This run uses the IHP SG13G2 PDK with a modified .lib file. The gates' delay, capacitance and power values were changed, so the results differ from those of the original IHP SG13G2. The other PDK files (.lef, .gds, wire RC) are unchanged.

File: config.mk
export PLATFORM = ihp-sg13g2
export DESIGN_NAME = insdec_seq
export DESIGN_NICKNAME = d
export VERILOG_FILES = /design/src/rtl/insdec_pkg.sv /design/src/rtl/insdec_tbl.sv /design/src/rtl/insdec_seq.sv
export SDC_FILE = /design/constraint.sdc
export NUM_CORES = 1
export LEC_CHECK = 0
export BUFFER_PORTS_ARGS = -buffer_cell sg13g2_buf_2
export CORE_ASPECT_RATIO = 1.2
export CORE_UTILIZATION = 40
export CTS_CLUSTER_SIZE = 4
export DETAILED_ROUTE_END_ITERATION = 8
export LIB_FILES = /design/modified/sg13g2_stdcell_typ_1p20V_25C.lib
export PLACE_DENSITY_LB_ADDON = 0.05
export SKIP_CTS_REPAIR_TIMING = 1
export SKIP_LAST_GASP = 1
export SLEW_MARGIN = 20
export SYNTH_ARGS = -nofsm -noshare
export SYNTH_HDL_FRONTEND = slang
export SYNTH_SLANG_ARGS = --single-unit
File: constraint.sdc
create_clock -name clk -period 1.3 [get_ports clk]
set_clock_uncertainty 0.1 [all_clocks]
set_input_delay 0.195 -clock clk [delete_from_list [all_inputs] [get_ports clk]]
set_output_delay 0.195 -clock clk [all_outputs]
set_load 0.01 [all_outputs]
File: src/rtl/insdec_pkg.sv
// rtl/insdec_pkg.sv - shared encodings and decode-table constants for the instruction sequencer
package insdec_pkg;

    typedef enum logic [1:0] {
        ST_IDLE    = 2'b00,
        ST_COLLECT = 2'b01,
        ST_HOLD    = 2'b10,
        ST_HALT    = 2'b11
    } state_t;

    // Addressing mode carried in op[3:2] for every non-REG opcode
    typedef enum logic [1:0] {
        MODE_HALT = 2'b00,
        MODE_IMM  = 2'b01,
        MODE_DIR  = 2'b10,
        MODE_IND  = 2'b11
    } mode_t;

    localparam logic [1:0] CLS_REG_KEY = 2'b11;

    localparam int LEN_REG    = 1;
    localparam int STEPS_REG  = 2;
    localparam int LEN_HALT   = 1;
    localparam int STEPS_HALT = 0;
    localparam int LEN_IMM    = 2;
    localparam int STEPS_IMM  = 4;
    localparam int LEN_DIR    = 3;
    localparam int STEPS_DIR  = 5;
    localparam int STEPS_IND  = 6;

endpackage

File: src/rtl/insdec_tbl.sv
// rtl/insdec_tbl.sv - combinational opcode to {length, step count} decode
module insdec_tbl #(
    parameter int IW   = 8,
    parameter int MAXB = 4,
    parameter int SW   = 3,
    localparam int LW  = $clog2(MAXB + 1)
) (
    input  logic [IW-1:0] i_op,
    output logic [LW-1:0] o_len,
    output logic [SW-1:0] o_steps,
    output logic          o_is_halt
);
    import insdec_pkg::*;

    mode_t w_mode;
    assign w_mode = mode_t'(i_op[3:2]);

    always_comb begin
        o_len     = LW'(LEN_REG);
        o_steps   = SW'(STEPS_REG);
        o_is_halt = 1'b0;
        // REG class wins regardless of the mode bits
        if (i_op[IW-1:IW-2] != CLS_REG_KEY) begin
            unique case (w_mode)
                MODE_HALT: begin
                    o_len     = LW'(LEN_HALT);
                    o_steps   = SW'(STEPS_HALT);
                    o_is_halt = 1'b1;
                end
                MODE_IMM: begin
                    o_len   = LW'(LEN_IMM);
                    o_steps = SW'(STEPS_IMM);
                end
                MODE_DIR: begin
                    o_len   = LW'(LEN_DIR);
                    o_steps = SW'(STEPS_DIR);
                end
                MODE_IND: begin
                    o_len   = LW'(MAXB);
                    o_steps = SW'(STEPS_IND);
                end
            endcase
        end
    end

endmodule

File: src/rtl/insdec_seq.sv
// rtl/insdec_seq.sv - assembles variable-length instructions from a byte stream and holds them for execute
module insdec_seq #(
    parameter int IW   = 8,
    parameter int MAXB = 4,
    parameter int SW   = 3,
    localparam int LW  = $clog2(MAXB + 1)
) (
    input  logic               clk,
    input  logic               reset,
    input  logic [IW-1:0]      byte_in,
    input  logic               byte_valid,
    output logic               byte_ready,
    output logic [MAXB*IW-1:0] ins_bytes,
    output logic [LW-1:0]      ins_len,
    output logic [SW-1:0]      ins_steps,
    output logic               ins_valid,
    input  logic               ins_ready,
    input  logic               flush,
    input  logic               resume,
    output logic               halted
);
    import insdec_pkg::*;

    state_t             r_state;
    logic [LW-1:0]      r_count;
    logic [MAXB*IW-1:0] r_bytes;
    logic [LW-1:0]      r_len;
    logic [SW-1:0]      r_steps;
    logic               r_valid;
    logic               r_halted;
    logic               r_halt_op;

    logic [LW-1:0]      w_len;
    logic [SW-1:0]      w_steps;
    logic               w_is_halt;
    logic               w_accept;

    insdec_tbl #(.IW(IW), .MAXB(MAXB), .SW(SW)) u_tbl (
        .i_op      (byte_in),
        .o_len     (w_len),
        .o_steps   (w_steps),
        .o_is_halt (w_is_halt)
    );

    assign byte_ready = (r_state == ST_IDLE) || (r_state == ST_COLLECT);
    assign w_accept   = byte_valid && byte_ready;
    assign ins_bytes  = r_bytes;
    assign ins_len    = r_len;
    assign ins_steps  = r_steps;
    assign ins_valid  = r_valid;
    assign halted     = r_halted;

    always_ff @(posedge clk) begin
        if (reset) begin
            r_state   <= ST_IDLE;
            r_count   <= '0;
            r_bytes   <= '0;
            r_len     <= '0;
            r_steps   <= '0;
            r_valid   <= 1'b0;
            r_halted  <= 1'b0;
            r_halt_op <= 1'b0;
        end else if (flush && r_state != ST_HALT) begin
            r_state <= ST_IDLE;
            r_count <= '0;
            r_valid <= 1'b0;
        end else begin
            unique case (r_state)
                ST_IDLE: if (w_accept) begin
                    r_bytes   <= {{((MAXB-1)*IW){1'b0}}, byte_in};
                    r_len     <= w_len;
                    r_steps   <= w_steps;
                    r_halt_op <= w_is_halt;
                    if (w_len == LW'(1)) begin
                        r_state <= ST_HOLD;
                        r_valid <= 1'b1;
                        r_count <= '0;
                    end else begin
                        r_state <= ST_COLLECT;
                        r_count <= LW'(1);
                    end
                end
                ST_COLLECT: if (w_accept) begin
                    r_bytes[IW*int'(r_count) +: IW] <= byte_in;
                    r_count <= r_count + LW'(1);
                    if (r_count == r_len - LW'(1)) begin
                        r_state <= ST_HOLD;
                        r_valid <= 1'b1;
                    end
                end
                ST_HOLD: if (ins_ready) begin
                    r_valid <= 1'b0;
                    r_count <= '0;
                    if (r_halt_op) begin
                        r_state  <= ST_HALT;
                        r_halted <= 1'b1;
                    end else begin
                        r_state <= ST_IDLE;
                    end
                end
                ST_HALT: if (resume) begin
                    r_state  <= ST_IDLE;
                    r_halted <= 1'b0;
                end
            endcase
        end
    end

endmodule
File: ihp-sg13g2_excerpts/config.mk
# Excerpt of ihp-sg13g2/config.mk
# A value set with ?= is a default, which the design's own settings replace.
export DONT_USE_CELLS += \
sg13g2_lgcp_1 \
sg13g2_sighold \
sg13g2_slgcp_1 \
sg13g2_dfrbp_2
export CORE_MARGIN ?= 17.5
export PLACE_DENSITY ?= 0.65
export MIN_ROUTING_LAYER    ?= Metal2
export MAX_ROUTING_LAYER    ?= Metal5
File: ihp-sg13g2_excerpts/tech.lef
# Excerpt of ihp-sg13g2/lef/sg13g2_tech.lef
LAYER Metal2
  TYPE ROUTING ;
  DIRECTION VERTICAL ;
  PITCH 0.48 ;
  WIDTH 0.20 ;
END Metal2
LAYER Metal3
  TYPE ROUTING ;
  DIRECTION HORIZONTAL ;
  PITCH 0.42 ;
  WIDTH 0.20 ;
END Metal3
LAYER Metal4
  TYPE ROUTING ;
  DIRECTION VERTICAL ;
  PITCH 0.48 ;
  WIDTH 0.20 ;
END Metal4
LAYER Metal5
  TYPE ROUTING ;
  DIRECTION HORIZONTAL ;
  PITCH 0.42 ;
  WIDTH 0.20 ;
END Metal5
# Excerpt of ihp-sg13g2/lef/sg13g2_stdcell.lef
SITE CoreSite
  CLASS CORE ;
  SIZE 0.48 BY 3.78 ;
END CoreSite
File: ihp-sg13g2_excerpts/setRC.tcl
# Excerpt of ihp-sg13g2/setRC.tcl
# Resistance in kohm and capacitance in pF, per um of wire. Final timing uses extracted values instead.
set_layer_rc -layer Metal2 -resistance 2.53519E-03 -capacitance 1.69121E-04
set_layer_rc -layer Metal3 -resistance 1.54329E-03 -capacitance 1.82832E-04
set_layer_rc -layer Metal4 -resistance 6.31424E-04 -capacitance 1.66454E-04
set_layer_rc -layer Metal5 -resistance 6.84051E-04 -capacitance 8.57431E-05
set_wire_rc -signal -resistance 2.07259E-03 -capacitance 1.73072E-04
set_wire_rc -clock -resistance 2.48603E-03 -capacitance 1.44812E-04
File: ihp-sg13g2_excerpts/modified/cells.lib
/* Modified .lib (not the original IHP SG13G2 values) */
/* Excerpt of the modified library that the flow read. Cells: for some kinds of gate, the type with
   the most instances after synthesis (run 1). It also covers part of the worst setup path after
   layout (run 1). Delay tables are given for some arcs of that path, cut to the rows and columns
   near its slews and loads. The other tables are samples, cut to their first index points.
   Everything else is left out. */
/* /design/modified/sg13g2_stdcell_typ_1p20V_25C.lib (modified) */
library (sg13g2_stdcell_typ_1p20V_25C) {
  delay_model : table_lookup;
  capacitive_load_unit (1,pf);
  leakage_power_unit : "1pW";
  time_unit : "1ns";
  voltage_unit : "1V";
  input_threshold_pct_fall : 50;
  input_threshold_pct_rise : 50;
  nom_voltage : 1.2;
  output_threshold_pct_fall : 50;
  output_threshold_pct_rise : 50;
  slew_lower_threshold_pct_fall : 20;
  slew_lower_threshold_pct_rise : 20;
  slew_upper_threshold_pct_fall : 80;
  slew_upper_threshold_pct_rise : 80;
  power_lut_template (POWER_7x7ds1) {
    variable_1 : input_transition_time;
    variable_2 : total_output_net_capacitance;
  }
  lu_table_template (TIMING_DELAY_7x7ds1) {
    variable_1 : input_net_transition;
    variable_2 : total_output_net_capacitance;
  }
  power_lut_template (passive_POWER_7x1ds1) {
    variable_1 : input_transition_time;
  }
  cell (sg13g2_a21oi_1) {
    area : 9.072;
    pin (Y) {
      direction : "output";
      function : "!((A1*A2)+B1)";
      max_capacitance : 0.3;
      timing () {
        related_pin : "A2";
        timing_sense : negative_unate;
        timing_type : combinational;
        cell_rise (TIMING_DELAY_7x7ds1) {
          index_1 ("0.0966, 0.174");
          index_2 ("0.001, 0.0234");
          values ( \
            "0.0689933, 0.182299", \
            "0.0831129, 0.205405" \
          );
        }
      }
    }
    pin (A1) {
      direction : "input";
      capacitance : 0.00440032;
    }
    pin (A2) {
      direction : "input";
      capacitance : 0.00445226;
    }
    pin (B1) {
      direction : "input";
      capacitance : 0.0042023;
    }
  }
  cell (sg13g2_a22oi_1) {
    area : 10.8486;
    cell_leakage_power : 131.922;
    pin (Y) {
      direction : "output";
      function : "!((A1*A2)+(B1*B2))";
      max_capacitance : 0.3;
      internal_power () {
        related_pin : "B2";
        rise_power (POWER_7x7ds1) {
          index_1 ("0.0186, 0.0966, 0.174");
          index_2 ("0.001, 0.0234");
          values ( \
            "0.00191554, 0.00209642", \
            "0.00171952, 0.00192904", \
            "0.00175831, 0.00191467" \
          );
        }
      }
    }
    pin (A1) {
      direction : "input";
      capacitance : 0.00453127;
    }
    pin (A2) {
      direction : "input";
      capacitance : 0.00451971;
    }
    pin (B1) {
      direction : "input";
      capacitance : 0.00443529;
    }
    pin (B2) {
      direction : "input";
      capacitance : 0.00440247;
    }
  }
  cell (sg13g2_and2_1) {
    area : 9.072;
    cell_leakage_power : 138.986;
    pin (X) {
      direction : "output";
      function : "(A*B)";
      max_capacitance : 0.3;
      timing () {
        related_pin : "A";
        timing_sense : positive_unate;
        timing_type : combinational;
        cell_rise (TIMING_DELAY_7x7ds1) {
          index_1 ("0.0186, 0.0966, 0.174");
          index_2 ("0.001, 0.0234");
          values ( \
            "0.0623196, 0.126977", \
            "0.092578, 0.15815", \
            "0.112434, 0.178783" \
          );
        }
      }
    }
    pin (A) {
      direction : "input";
      capacitance : 0.00249171;
    }
    pin (B) {
      direction : "input";
      capacitance : 0.0024854;
    }
  }
  cell (sg13g2_buf_1) {
    area : 7.2576;
    cell_leakage_power : 63.9839;
    pin (X) {
      direction : "output";
      function : "A";
      max_capacitance : 0.3;
      timing () {
        related_pin : "A";
        timing_sense : positive_unate;
        timing_type : combinational;
        cell_rise (TIMING_DELAY_7x7ds1) {
          index_1 ("0.0186, 0.0966, 0.174");
          index_2 ("0.001, 0.0234, 0.039");
          values ( \
            "0.0392637, 0.0910989, 0.125524", \
            "0.0655497, 0.11789, 0.152371", \
            "0.0819925, 0.134915, 0.169331" \
          );
        }
        cell_fall (TIMING_DELAY_7x7ds1) {
          index_1 ("0.0186, 0.0966");
          index_2 ("0.001, 0.0234");
          values ( \
            "0.0416317, 0.0852339", \
            "0.0675302, 0.112287" \
          );
        }
      }
    }
    pin (A) {
      direction : "input";
      capacitance : 0.00239919;
    }
  }
  cell (sg13g2_dfrbpq_1) {
    area : 48.9888;
    cell_leakage_power : 372.677;
    pin (Q) {
      direction : "output";
      function : "IQ";
      max_capacitance : 0.3;
    }
    pin (CLK) {
      direction : "input";
      capacitance : 0.00290816;
      internal_power () {
        rise_power (passive_POWER_7x1ds1) {
          index_1 ("0.0186, 0.0966");
          values ( \
            "0.00817463, 0.00788877" \
          );
        }
      }
    }
    pin (D) {
      direction : "input";
      capacitance : 0.0014906;
    }
    pin (RESET_B) {
      direction : "input";
      capacitance : 0.00534099;
    }
    ff (IQ,IQN) {
      clear : "RESET_B'";
      clocked_on : "CLK";
      next_state : "D";
    }
  }
  cell (sg13g2_dfrbpq_2) {
    area : 50.8032;
    pin (Q) {
      direction : "output";
      function : "IQ";
      max_capacitance : 0.6;
      timing () {
        related_pin : "CLK";
        timing_sense : non_unate;
        timing_type : rising_edge;
        cell_fall (TIMING_DELAY_7x7ds1) {
          index_1 ("0.0186, 0.0966");
          index_2 ("0.001, 0.0468");
          values ( \
            "0.216835, 0.29792", \
            "0.265685, 0.346676" \
          );
        }
      }
    }
    pin (CLK) {
      direction : "input";
      capacitance : 0.00291801;
    }
    pin (D) {
      direction : "input";
      capacitance : 0.00149444;
    }
    pin (RESET_B) {
      direction : "input";
      capacitance : 0.00538726;
    }
    ff (IQ,IQN) {
      clear : "RESET_B'";
      clocked_on : "CLK";
      next_state : "D";
    }
  }
  cell (sg13g2_inv_1) {
    area : 5.4432;
    cell_leakage_power : 53.5527;
    pin (Y) {
      direction : "output";
      function : "!(A)";
      max_capacitance : 0.3;
      timing () {
        related_pin : "A";
        timing_sense : negative_unate;
        timing_type : combinational;
        cell_rise (TIMING_DELAY_7x7ds1) {
          index_1 ("0.0186, 0.0966");
          index_2 ("0.001, 0.0234");
          values ( \
            "0.0197421, 0.081501", \
            "0.0382401, 0.122284" \
          );
        }
      }
    }
    pin (A) {
      direction : "input";
      capacitance : 0.00335492;
    }
  }
  cell (sg13g2_nand2_1) {
    area : 7.2576;
    cell_leakage_power : 49.5598;
    pin (Y) {
      direction : "output";
      function : "!(A*B)";
      max_capacitance : 0.3;
    }
    pin (A) {
      direction : "input";
      capacitance : 0.00392486;
    }
    pin (B) {
      direction : "input";
      capacitance : 0.00405024;
    }
  }
  cell (sg13g2_nand2b_1) {
    area : 9.072;
    pin (Y) {
      direction : "output";
      function : "!(!A_N*B)";
      max_capacitance : 0.3;
      timing () {
        related_pin : "B";
        timing_sense : negative_unate;
        timing_type : combinational;
        cell_fall (TIMING_DELAY_7x7ds1) {
          index_1 ("0.0186, 0.0966, 0.174");
          index_2 ("0.001, 0.0234, 0.039");
          values ( \
            "0.0431552, 0.151057, 0.223967", \
            "0.0697328, 0.191481, 0.265446", \
            "0.0859855, 0.226667, 0.304317" \
          );
        }
      }
    }
    pin (A_N) {
      direction : "input";
      capacitance : 0.00304936;
    }
    pin (B) {
      direction : "input";
      capacitance : 0.0041145;
    }
  }
  cell (sg13g2_nand3_1) {
    area : 9.072;
    pin (Y) {
      direction : "output";
      function : "!(A*B*C)";
      max_capacitance : 0.3;
      timing () {
        related_pin : "A";
        timing_sense : negative_unate;
        timing_type : combinational;
        cell_fall (TIMING_DELAY_7x7ds1) {
          index_1 ("0.0186, 0.0966, 0.174");
          index_2 ("0.001, 0.0234");
          values ( \
            "0.0500797, 0.205477", \
            "0.0791395, 0.247472", \
            "0.0976218, 0.287655" \
          );
        }
      }
    }
    pin (A) {
      direction : "input";
      capacitance : 0.00391649;
    }
    pin (B) {
      direction : "input";
      capacitance : 0.00409291;
    }
    pin (C) {
      direction : "input";
      capacitance : 0.00405167;
    }
  }
  cell (sg13g2_nor2_1) {
    area : 7.2576;
    cell_leakage_power : 83.7527;
    pin (Y) {
      direction : "output";
      function : "!(A+B)";
      max_capacitance : 0.3;
      internal_power () {
        related_pin : "B";
        rise_power (POWER_7x7ds1) {
          index_1 ("0.0186, 0.0966");
          index_2 ("0.001, 0.0234, 0.039");
          values ( \
            "0.00221144, 0.00262507, 0.00262755", \
            "0.00212886, 0.0023743, 0.00240947" \
          );
        }
      }
    }
    pin (A) {
      direction : "input";
      capacitance : 0.00453061;
    }
    pin (B) {
      direction : "input";
      capacitance : 0.0043494;
    }
  }
  cell (sg13g2_nor2b_2) {
    area : 12.7008;
    pin (Y) {
      direction : "output";
      function : "!(A+!B_N)";
      max_capacitance : 0.6;
      timing () {
        related_pin : "A";
        timing_sense : negative_unate;
        timing_type : combinational;
        cell_rise (TIMING_DELAY_7x7ds1) {
          index_1 ("0.0186, 0.0966, 0.174");
          index_2 ("0.001, 0.0468, 0.078");
          values ( \
            "0.0304147, 0.165249, 0.254521", \
            "0.0507922, 0.200221, 0.289631", \
            "0.0610862, 0.233464, 0.32415" \
          );
        }
      }
    }
    pin (A) {
      direction : "input";
      capacitance : 0.00845076;
    }
    pin (B_N) {
      direction : "input";
      capacitance : 0.0039939;
    }
  }
  cell (sg13g2_o21ai_1) {
    area : 9.072;
    cell_leakage_power : 127.906;
    pin (Y) {
      direction : "output";
      function : "!((A1+A2)*B1)";
      max_capacitance : 0.3;
      timing () {
        related_pin : "A1";
        timing_sense : negative_unate;
        timing_type : combinational;
        cell_rise (TIMING_DELAY_7x7ds1) {
          index_1 ("0.0186, 0.0966");
          index_2 ("0.001, 0.0234");
          values ( \
            "0.0909044, 0.304133", \
            "0.129674, 0.348204" \
          );
        }
      }
    }
    pin (A1) {
      direction : "input";
      capacitance : 0.00488875;
    }
    pin (A2) {
      direction : "input";
      capacitance : 0.00484387;
    }
    pin (B1) {
      direction : "input";
      capacitance : 0.00465396;
    }
  }
  cell (sg13g2_or3_1) {
    area : 12.7008;
    cell_leakage_power : 59.7423;
    pin (X) {
      direction : "output";
      function : "(A+B+C)";
      max_capacitance : 0.3;
      timing () {
        related_pin : "A";
        timing_sense : positive_unate;
        timing_type : combinational;
        cell_rise (TIMING_DELAY_7x7ds1) {
          index_1 ("0.0186, 0.0966");
          index_2 ("0.001, 0.0234, 0.039");
          values ( \
            "0.0535818, 0.109724, 0.146003", \
            "0.0875169, 0.143986, 0.180232" \
          );
        }
      }
    }
    pin (A) {
      direction : "input";
      capacitance : 0.00295742;
    }
    pin (B) {
      direction : "input";
      capacitance : 0.0028815;
    }
    pin (C) {
      direction : "input";
      capacitance : 0.00273951;
    }
  }
  cell (sg13g2_tiehi) {
    area : 7.2576;
    cell_leakage_power : 58.0661;
    pin (L_HI) {
      direction : "output";
      function : "1";
    }
  }
  cell (sg13g2_xnor2_1) {
    area : 14.5152;
    cell_leakage_power : 116.86;
    pin (Y) {
      direction : "output";
      function : "!(A^B)";
      max_capacitance : 0.3;
      timing () {
        related_pin : "A";
        timing_sense : non_unate;
        timing_type : combinational;
        cell_rise (TIMING_DELAY_7x7ds1) {
          index_1 ("0.0186, 0.0966");
          index_2 ("0.001, 0.0234, 0.039");
          values ( \
            "0.0592917, 0.203192, 0.301218", \
            "0.0893122, 0.238255, 0.336678" \
          );
        }
      }
    }
    pin (A) {
      direction : "input";
      capacitance : 0.00668993;
    }
    pin (B) {
      direction : "input";
      capacitance : 0.00605509;
    }
  }
}
Results with the modified .lib:
# After elaboration in Yosys (flattened, before gate mapping)
# Cells that the tools add are included.
[word_totals] elab_cells=79 register_bits=46
[classes] n_eq_ne=17 mux=33 shifts=2 bitwise=1 n_addsub=3 reduce_logical=15
[ops] operator="2-to-1 mux 32 bit" n=2
[ops] operator="case mux 32 bit (2 select lines)" n=1
[ops] operator="negation 6 -> 33 bit" n=1
[ops] operator="variable shift 8 x 33 -> 32 bit (first input constant)" n=1
[ops] operator="variable part select 8 x 33 -> 32 bit" n=1
[ops] operator="bitwise mux 32 bit" n=1
[ops] operator="case mux 3 bit (4 select lines)" n=2
[ops] operator="2-to-1 mux 3 bit" n=5
[ops] operator="2-to-1 mux 2 bit" n=7
[ops] operator="!= test 2 bit (second input constant)" n=7
[ops] operator="2-to-1 mux 1 bit" n=11
[ops] operator="AND reduction 5 bit" n=2
[ops] operator="case mux 3 bit (3 select lines)" n=1
[ops] operator="== test 2 bit (second input constant)" n=4
[ops] operator="case mux 2 bit (4 select lines)" n=1
[ops] operator="AND reduction 4 bit" n=2
[ops] operator="AND reduction 6 bit" n=1
[ops] operator="== test 2 x 1 -> 1 bit (second input constant)" n=2
[ops] operator="zero test 2 bit" n=2
[ops] operator="!= test 2 x 1 -> 1 bit (second input constant)" n=2
[ops] operator="nonzero test 2 bit" n=2
[ops] operator="adder 3 x 1 -> 3 bit (second input constant)" n=1
[ops] operator="== test 3 x 1 -> 1 bit (second input constant)" n=1
[ops] operator="== test 3 bit" n=1
[ops] operator="other kinds (9)" n=10

# Logic depth before layout (Yosys ltp)
# Gate-level depths: netlist (run 1).
[depth] word_depth=7 mapped_depth=7 mapped_depth_nobuf=5

# Hierarchy
# From an unflattened synthesis (run 1), not the netlist that was laid out.
[unflattened] cells_unflattened=267 area_unflattened_um2=4434.2
[modules_own_cells] mod="insdec_seq" instances=1 seq_area_each_um2=2253.5 cells_per_inst=254 area_each_um2=4316.3
[modules_own_cells] mod="insdec_tbl" instances=1 seq_area_each_um2=0.0 cells_per_inst=13 area_each_um2=117.9

# Worst setup path before layout (run 1)
# No wires, ideal clock.
[synth_timing] path_type="flip-flop to flip-flop" startpoint="register r_state[1]" endpoint="register r_bytes[10] (netlist: ins_bytes[10])" n_path_buf=1 period_less_slack_ns=1.431 path_slack_ns=-0.131 path_stages_with_launch=6 arrival_time_ns=1.168 path_cell_list="dfrbpq_1 > buf_16 > nand2b_2 > o21ai_1 > a22oi_1 > nor2_1"
[synth_via] elab_chain_len=5
[synth_lines] element="start: declaration" line_no="insdec_seq.sv:24" rtl="state_t r_state;"
[synth_lines] element="start signal: assignment" line_no="insdec_seq.sv:55" rtl="r_state <= ST_IDLE;"
[synth_lines] element="start signal: assignment" line_no="insdec_seq.sv:64" rtl="r_state <= ST_IDLE;"
[synth_lines] element="start signal: assignment" line_no="insdec_seq.sv:75" rtl="r_state <= ST_HOLD;"
[synth_lines] element="== test 2 x 1 -> 1 bit or zero test 2 bit (tied branches)" line_no="insdec_seq.sv:45, insdec_seq.sv:68"
[synth_lines] element="logical OR 1 bit" line_no="insdec_seq.sv:45" rtl="assign byte_ready = (r_state == ST_IDLE) || (r_state == ST_COLLECT);"
[synth_lines] element="logical AND 1 bit" line_no="insdec_seq.sv:46" rtl="assign w_accept = byte_valid && byte_ready;"
[synth_lines] element="!= test 2 bit (no line)"
[synth_lines] element="AND reduction 4 bit (no line)"
[synth_lines] element="end signal: assignment" line_no="insdec_seq.sv:70" rtl="r_bytes <= {{((MAXB-1)*IW){1'b0}}, byte_in};"
[synth_lines] element="end signal: indexed assignment" line_no="insdec_seq.sv:84" rtl="r_bytes[IW*int'(r_count) +: IW] <= byte_in;"
[synth_lines] element="end: declaration" line_no="insdec_seq.sv:26" rtl="logic [MAXB*IW-1:0] r_bytes;"
# Several ways; a longest one is shown, not always the timed one.
# A chain may end at the register's enable or synchronous reset.

# Final worst setup path (run 1)
[layout_timing] startpoint="register r_state[1]" endpoint="register r_len[1] (netlist: ins_len[1])"
[layout_via] elab_chain_len=4
[layout_lines] element="== test 2 x 1 -> 1 bit (tied with other cells)" line_no="insdec_seq.sv:45"
[layout_lines] element="logical OR 1 bit or logical AND 1 bit (tied branches)" line_no="insdec_seq.sv:45, insdec_seq.sv:63"
[layout_lines] element="logical AND 1 bit or NOT 1 bit (tied branches)"
[layout_lines] element="AND reduction 3 bit (no line) (*)"
[layout_lines] element="end signal: assignment" line_no="insdec_seq.sv:71" rtl="r_len <= w_len;"
[layout_lines] element="end: declaration" line_no="insdec_seq.sv:27" rtl="logic [LW-1:0] r_len;"
# Every way passes the cells marked *; elsewhere a longest branch is shown, timed or not.

# Use of the excerpt's cells after synthesis (run 1)
[synth_cell_usage] cell="dfrbpq_1" n=46 area_um2=2253.5
[synth_cell_usage] cell="nor2_1" n=40 area_um2=290.3
[synth_cell_usage] cell="a22oi_1" n=28 area_um2=303.8
[synth_cell_usage] cell="a21oi_1" n=22 area_um2=199.6
[synth_cell_usage] cell="nand2_1" n=22 area_um2=159.7
[synth_cell_usage] cell="o21ai_1" n=14 area_um2=127.0
[synth_cell_usage] cell="buf_1" n=9 area_um2=65.3
[synth_cell_usage] cell="nand2b_1" n=7 area_um2=63.5
[synth_cell_usage] cell="and2_1" n=4 area_um2=36.3
[synth_cell_usage] cell="nand3_1" n=3 area_um2=27.2
[synth_cell_usage] cell="inv_1" n=3 area_um2=16.3
[synth_cell_usage] cell="xnor2_1" n=2 area_um2=29.0
[synth_cell_usage] cell="or3_1" n=2 area_um2=25.4
[synth_cell_usage] cell="nor2b_2" n=1 area_um2=12.7
[synth_cell_usage] cell="tiehi" n=1 area_um2=7.3
[synth_cell_usage] cell="other types (16)" n=32 area_um2=426.4
[synth_cell_usage] cell="all cells" n=236 area_um2=4043.2

# Slew, load and delay along the final worst setup path (run 1)
# With extracted wires. A load is pins plus wire; the timer also models wire resistance, so a delay can differ from the table's value at that load.
[layout_path_start] path_type="flip-flop to flip-flop" launch_clk_at_ns=0.1716
[layout_arcs] cell="dfrbpq_2" pins="CLK->Q" edges="rise->fall" input_wire_delay_ns=0.0000 input_slew_ns=0.0355 load_pF=0.0315 arc_delay_ns=0.2810 out_arrival_ns=0.4526
[layout_arcs] cell="nor2b_2" pins="A->Y" edges="fall->rise" input_wire_delay_ns=0.0004 input_slew_ns=0.0788 load_pF=0.0098 arc_delay_ns=0.0741 out_arrival_ns=0.5272
[layout_arcs] cell="nand2b_1" pins="B->Y" edges="rise->fall" input_wire_delay_ns=0.0001 input_slew_ns=0.0651 load_pF=0.0102 arc_delay_ns=0.1064 out_arrival_ns=0.6336
[layout_arcs] cell="buf_1" pins="A->X" edges="fall->fall" input_wire_delay_ns=0.0002 input_slew_ns=0.0838 load_pF=0.0070 arc_delay_ns=0.0751 out_arrival_ns=0.7089
[layout_arcs] cell="nor2_1" pins="B->Y" edges="fall->rise" input_wire_delay_ns=0.0001 input_slew_ns=0.0256 load_pF=0.0080 arc_delay_ns=0.0786 out_arrival_ns=0.7875
[layout_arcs] cell="buf_1" pins="A->X" edges="rise->rise" input_wire_delay_ns=0.0001 input_slew_ns=0.0834 load_pF=0.0216 arc_delay_ns=0.1090 out_arrival_ns=0.8966
[layout_arcs] cell="nand3_1" pins="A->Y" edges="rise->fall" input_wire_delay_ns=0.0001 input_slew_ns=0.0755 load_pF=0.0133 arc_delay_ns=0.1617 out_arrival_ns=1.0584
[layout_arcs] cell="a21oi_1" pins="A2->Y" edges="fall->rise" input_wire_delay_ns=0.0003 input_slew_ns=0.1564 load_pF=0.0026 arc_delay_ns=0.0885 out_arrival_ns=1.1472
[layout_path_end] arrival_time_ns=1.1472 required_time_ns=1.2148 path_slack_ns=0.0675

Results with the modified .lib:
==> results of run 1 <==
==> cell families after synthesis <==
family / Yosys count / share of synthesized area
other: 1 / 0.00179
AO/OA/AOI/OAI: 67 / 0.166
AND/OR/NAND/NOR: 100 / 0.210
buffers and inverters: 18 / 0.0498
flip-flops: 46 / 0.557
XOR/XNOR: 4 / 0.0144
==> area by class of cell <==
| type | instances | area, µm² | area share |
|---|---|---|---|
| clock buffers | 11 | 149 | 0.0286 |
| inverters | 3 | 16.3 | 0.00314 |
| multi-input cells | 171 | 1600 | 0.307 |
| flip-flops and latches | 46 | 2260 | 0.435 |
| tie cells | 46 | 334 | 0.0642 |
| repair buffers | 98 | 846 | 0.163 |
==> through the flow <==
| step | setup WS [ns] | hold WS (ns) | utilization |
|---|---|---|---|
| 3_5_place_dp | 0.0230 | 0.257 | 0.517 |
| 5_1_grt | -0.0169 | 0.0710 | 0.539 |
| 6_report | 0.0675 | 0.0847 | 0.539 |
| 4_1_cts | 0.000108 | 0.0796 | 0.532 |
| 3_3_place_gp | 0.0369 | 0.256 | 0.517 |
| 2_1_floorplan | -0.0940 | 0.215 | - |
==> power groups by stage <==
| stage | combinational (mW) | clock, mW | sequential [mW] |
|---|---|---|---|
| after global routing | 0.240 | 0.586 | 1.46 |
| after floorplan | 0.130 | 0 | 1.47 |
| after global placement | 0.208 | 0 | 1.47 |
| after detailed placement | 0.208 | 0 | 1.47 |
| after CTS | 0.209 | 0.533 | 1.45 |
| final | 0.213 | 0.508 | 1.46 |
==> placed cells by master, fill, tap and decap left out, types with 3 or more instances in the layout <==
cell	netlist	final
sg13g2_buf_4	0	11
sg13g2_nand2_1	22	22
sg13g2_nor2_1	40	39
sg13g2_nand3_1	3	3
sg13g2_inv_1	3	3
sg13g2_nor2b_1	5	5
sg13g2_and2_1	4	4
sg13g2_a21oi_1	22	22
sg13g2_dfrbpq_1	46	42
sg13g2_nand2b_2	1	3
sg13g2_buf_2	3	68
sg13g2_nand2b_1	7	5
sg13g2_buf_1	9	30
sg13g2_dfrbpq_2	0	4
sg13g2_a22oi_1	28	28
sg13g2_tiehi	1	46
sg13g2_o21ai_1	14	14
sg13g2_nor3_1	5	5
==> layer usage <==
| metal | track usage | up-vias |
|---|---|---|
| Metal5 | 0 | - |
| Metal4 | 0 | 0 |
| Metal3 | 0.0996 | 30 |
| Metal2 | 0.178 | 885 |
| Metal1 | - | 1092 |
==> critical path: cells and delay by family, from the launching register on <==
kind,cells,cell delay (ns)
simple gates,4,0.42
flops,1,0.28
buf+inv,2,0.19
compound gates,1,0.09
==> path summary, 6_finish.rpt <==
kind / slack (ns) / to / depth (start not counted)
hold reg to reg: 0.27 / halted / 2
setup reg to reg: 0.07 / ins_len[1] / 7
setup / recovery: 0.07 / ins_len[1] / 7
hold / removal: 0.08 / ins_bytes[7] / 2
==> state kept, by name, indices dropped and copies added, names as in the netlist <==
signal	cells
ins_len	3
ins_bytes	32
ins_steps	3
r_halt_op	1
ins_valid	1
r_state	2
r_count	3
halted	1
==> results.cfg, run 1 <==
[status]
run_status = completed

[power_and_ir_drop]
leakage_nw = 275
internal_power_mw = 1.69
finalPower_mw = 2.18
power_frac_comb = 0.098
switching_share_of_total_power = 0.223
seq_power_share = 0.669
power.density_mw_per_mm2 = 418
worst_vdd_ir_mv = 5.68
power.switching_mw = 0.486
p_clk_frac = 0.233

[yosys]
synth.most_common_cell = sg13g2_dfrbpq_1
avgSynthCellArea_um2 = 17.1
synth.yosys.seq_area_share = 0.557
ys.warnings.count = 1
netlist-cell-type-count = 31
synth_area_mm2 = 0.00404
area_share_of_the_leading_cell_type_in_the_synthesized_netlist = 0.557
post_synth_most_frequent_cells = sg13g2_dfrbpq_1, sg13g2_nor2_1, sg13g2_a22oi_1
most_common_flop_cell_mapped_by_yosys = sg13g2_dfrbpq_1
synth.top_cells.by_area = sg13g2_dfrbpq_1, sg13g2_a22oi_1, sg13g2_nor2_1
yosysTopAreaCell = sg13g2_dfrbpq_1
ys_seq_elements = 46
netlist_instances = 236

[routing]
detailedRoute.firstPassIterationCount = 4
drt_wl_total_um = 8820
metal3_length_um = 3640
topRoutingLayerUsed = Metal4
routed_via_density = 5.35
drc_violation_total_after_the_first_tritonroute_iteration = 82
wl_metal2_um = 5040
drc_errors = 0
final_antenna_net_count = 0
routedWlPerCell_um = 23.5
metal4RoutedLength_um = 133
routed-via-count = 2007

[grt]
grt_pass1_vias = 2065
antenna_found_initial = 0
globalRouteTotalUtil = 0.0673
overflow = 0
wire_length_of_the_first_global_routing_pass_um = 13600
grt_start_max_net_pins = 9

[cells_and_area]
stdcell_area_mm2 = 0.00520
count_of_filler_cells_inserted_in_the_layout = 594
nets = 389
syn_to_final_growth_pct = 28.6
layout.cells.non_filler = 375
drive_above_1_share = 0.245
diodes = 0

[setup_path]
endpoint_kind = flop
critical_path.reg2reg.startpoint = r_state[1]
critical_path_required_ns = 1.21
cp_max_fanout = 6
startpoint = r_state[1]
critical-path-max-stage-delay_ns = 0.28
setup.worst_path.start_class = flop
start_to_end_type_of_the_worst_setup_path = flop to flop
cp_cell_sequence = nor2b_2 -> nand2b_1 -> buf_1 -> nor2_1 -> buf_1 -> nand3_1 -> a21oi_1
worst_ep_arrival_time_ns = 1.15
crit_path_frequent_cell = sg13g2_buf_1
worst_path_max_delay_cell = sg13g2_dfrbpq_2

[placed_design]
globalplace.congestion = 0.514
placed_wire_length_estimate_after_detailed_placement_um = 6880
place_inst = 360
port-buffer-count = 54
placement.cell_area_mm2 = 0.00499

[timing]
hold_violations = 0
worst_slew_margin_rel = 0.905
setup-violations-final = 0
max_fanout_violation_count = 0
final_min_period_over_clock_period = 0.948
worst_pin_slew_ns = 0.239
fin_crit_ns = 1.23
rsz_0062_raised_after_global_routing = true
max_clock_freq_mhz = 811
final-max-slew-violation-count = 0
setup_tns_ns = 0

[clock_network]
clock_tree.buffer_depth = 2
cts_num_sinks = 46
clk_transition_reported_paths_ns = 0.04
cts_htree_levels = 3
clk_latency_ns = 0.17
tritoncts = built
tritoncts.num_buffers = 9
clk_root_buffer_cell = sg13g2_buf_4

[worst_hold_path]
hp-start = reset
hold_path_class = input pin to flop

[floorplan]
num_io_pins = 55
design.core.area_mm2 = 0.00965
tap_cells = 0
die_y_um = 145
rows = 28
initial_core_util = 0.419
floorplan_die_area_mm2 = 0.0184
dieWidth_um = 127

[job]
cap_viol_max_count = 0
Note: power is estimated with default switching activity, not from simulation.
==> run 2, diff against run 1 <==
Settings changed: CTS_BUF_LIST set to sg13g2_buf_8.
Results with the modified .lib:
==> results.cfg, run 2 (same netlist as run 1, synthesis figures left out) <==
[clock_network]
clk_root_buffer_cell = sg13g2_buf_8
clk_latency_ns = 0.13
tritoncts = built
cts_htree_levels = 3
clk_transition_reported_paths_ns = 0.02
cts_num_sinks = 46
tritoncts.num_buffers = 9
clock_tree.buffer_depth = 2

[timing]
finalWorstSetupSlack_ns = 0.0708
hold_violations = 0
worst_slew_margin_rel = 0.909
final_min_period_over_clock_period = 0.946
final.hold.worst_slack_ns = 0.126
worst_pin_slew_ns = 0.229
setup_tns_ns = 0
final-max-slew-violation-count = 0
max_clock_freq_mhz = 814
rsz_0062_raised_after_global_routing = true
setup-violations-final = 0
fin_crit_ns = 1.23
max_fanout_violation_count = 0

[cells_and_area]
drive_above_1_share = 0.235
top_library_cells_by_usage_in_the_layout_fill_and_taps_aside = sg13g2_buf_2, sg13g2_tiehi, sg13g2_dfrbpq_1
register_area_mm2 = 0.00226
syn_to_final_growth_pct = 30.3
area_of_combinational_cells_with_multiple_inputs_mm2 = 0.00159
count_of_filler_cells_inserted_in_the_layout = 585
layout.cells.non_filler = 375
nets = 389
layout.cells.most_common = sg13g2_buf_2
largest_register_ffs = 32
diodes = 0

[setup_path]
cp_cell_sequence = buf_2 -> nand2b_1 -> buf_1 -> nor3_2 -> buf_2 -> a22oi_1 -> nor2_1
critical_path.reg2reg.startpoint = r_count[2]
worst_ep_arrival_time_ns = 1.10
critical_path_required_ns = 1.17
worst_path_max_delay_cell = sg13g2_dfrbpq_1
critical-path-max-stage-delay_ns = 0.28
setup_slack_of_the_worst_register_to_register_path_ns = 0.07
start_to_end_type_of_the_worst_setup_path = flop to flop
setup.worst_path.start_class = flop
crit_path_frequent_cell = sg13g2_buf_2
reg2reg_to = ins_bytes[28]
cp_max_fanout = 8
r2r_cells = 7
endpoint_kind = flop

[floorplan]
dieWidth_um = 127
floorplan_die_area_mm2 = 0.0184
tap_cells = 0
design.core.area_mm2 = 0.00965
num_io_pins = 55
die_y_um = 145
initial_core_util = 0.419
rows = 28

[placed_design]
port-buffer-count = 54
place_inst = 360
placed_wire_length_estimate_after_detailed_placement_um = 6880
globalplace.congestion = 0.514
pre_cts_slack_ns = 0.0230

[routing]
drc_errors = 0
drc_violation_total_after_the_first_tritonroute_iteration = 78
detailedRoute.firstPassIterationCount = 4
final_antenna_net_count = 0
drt_wl_total_um = 8780
routed-via-count = 1987
routed_via_density = 5.30
routedWlPerCell_um = 23.4

[grt]
grt_pass1_vias = 2055
wire_length_of_the_first_global_routing_pass_um = 13600
antenna_found_initial = 0
grt_start_max_net_pins = 9
globalRouteTotalUtil = 0.0675
overflow = 0

[power_and_ir_drop]
power.density_mw_per_mm2 = 453
leakage_nw = 273
finalPower_mw = 2.39
worst_vdd_ir_mv = 3.72

[status]
run_status = completed

[worst_hold_path]
worstHoldEndpoint = ins_bytes[7]
min_delay_path_depth = 2
hp-start = reset
hold_path_class = input pin to flop

[job]
cap_viol_max_count = 0
[run 2: cell count changes in the layout (fill, tap and decap cells not counted), sizes merged]
cell  before  now
inv        3    5
buf      109  107
[run 2: worst max-delay path: cells and delay by family, from the launching register on]
| kind | cells | cell delay (ns) |
|---|---|---|
| AND/OR/NAND/NOR | 3 | 0.28 |
| AO/OA/AOI/OAI | 1 | 0.08 |
| buffers and inverters | 3 | 0.34 |
| flip-flops | 1 | 0.28 |
[run 2: worst max-delay path by stage]
| stage | start | to | slack, ns | depth (start not counted) |
|---|---|---|---|---|
| floorplan | r_state[1] | ins_bytes[10] | -0.09 | 5 |
| global placement | byte_valid | ins_bytes[19] | 0.04 | 8 |
| detailed placement | r_count[1] | r_state[1] | 0.02 | 5 |
| CTS | r_count[1] | r_state[1] | 0.007 | 5 |
| global route | r_state[1] | ins_len[1] | -0.01 | 7 |
| finish | r_count[2] | ins_bytes[28] | 0.07 | 7 |
[run 2: area by class of cell]
cell class / instances / area share
Timing Repair Buffer: 98 / 0.160
Sequential cell: 46 / 0.429
Clock inverter: 2 / 0.00207
Tie cell: 46 / 0.0634
Inverter: 3 / 0.00310
Multi-Input combinational cell: 171 / 0.302
Clock buffer: 9 / 0.0403
[run 2: layer usage]
metal	routed length [µm]	track usage	part of all wire	vias to the layer above
Metal5	3	0	0.00034	-
Metal2	5080	0.178	0.58	874
Metal4	43	0	0.0049	2
Metal1	-	-	-	1096
Metal3	3650	0.100	0.42	15
[run 2: stage by stage]
step                      instance area [µm²]  utilization
after detailed placement                 4990        0.517
final                                    5270        0.546
after global placement                   4990        0.517
after global routing                     5270        0.546
after floorplan                          4380            -
after CTS                                5210        0.540
[run 2: power breakdown]
group	internal, mW	switching, mW
Sequential	1.45	0.0141
Combinational	0.0575	0.156
Clock	0.345	0.366
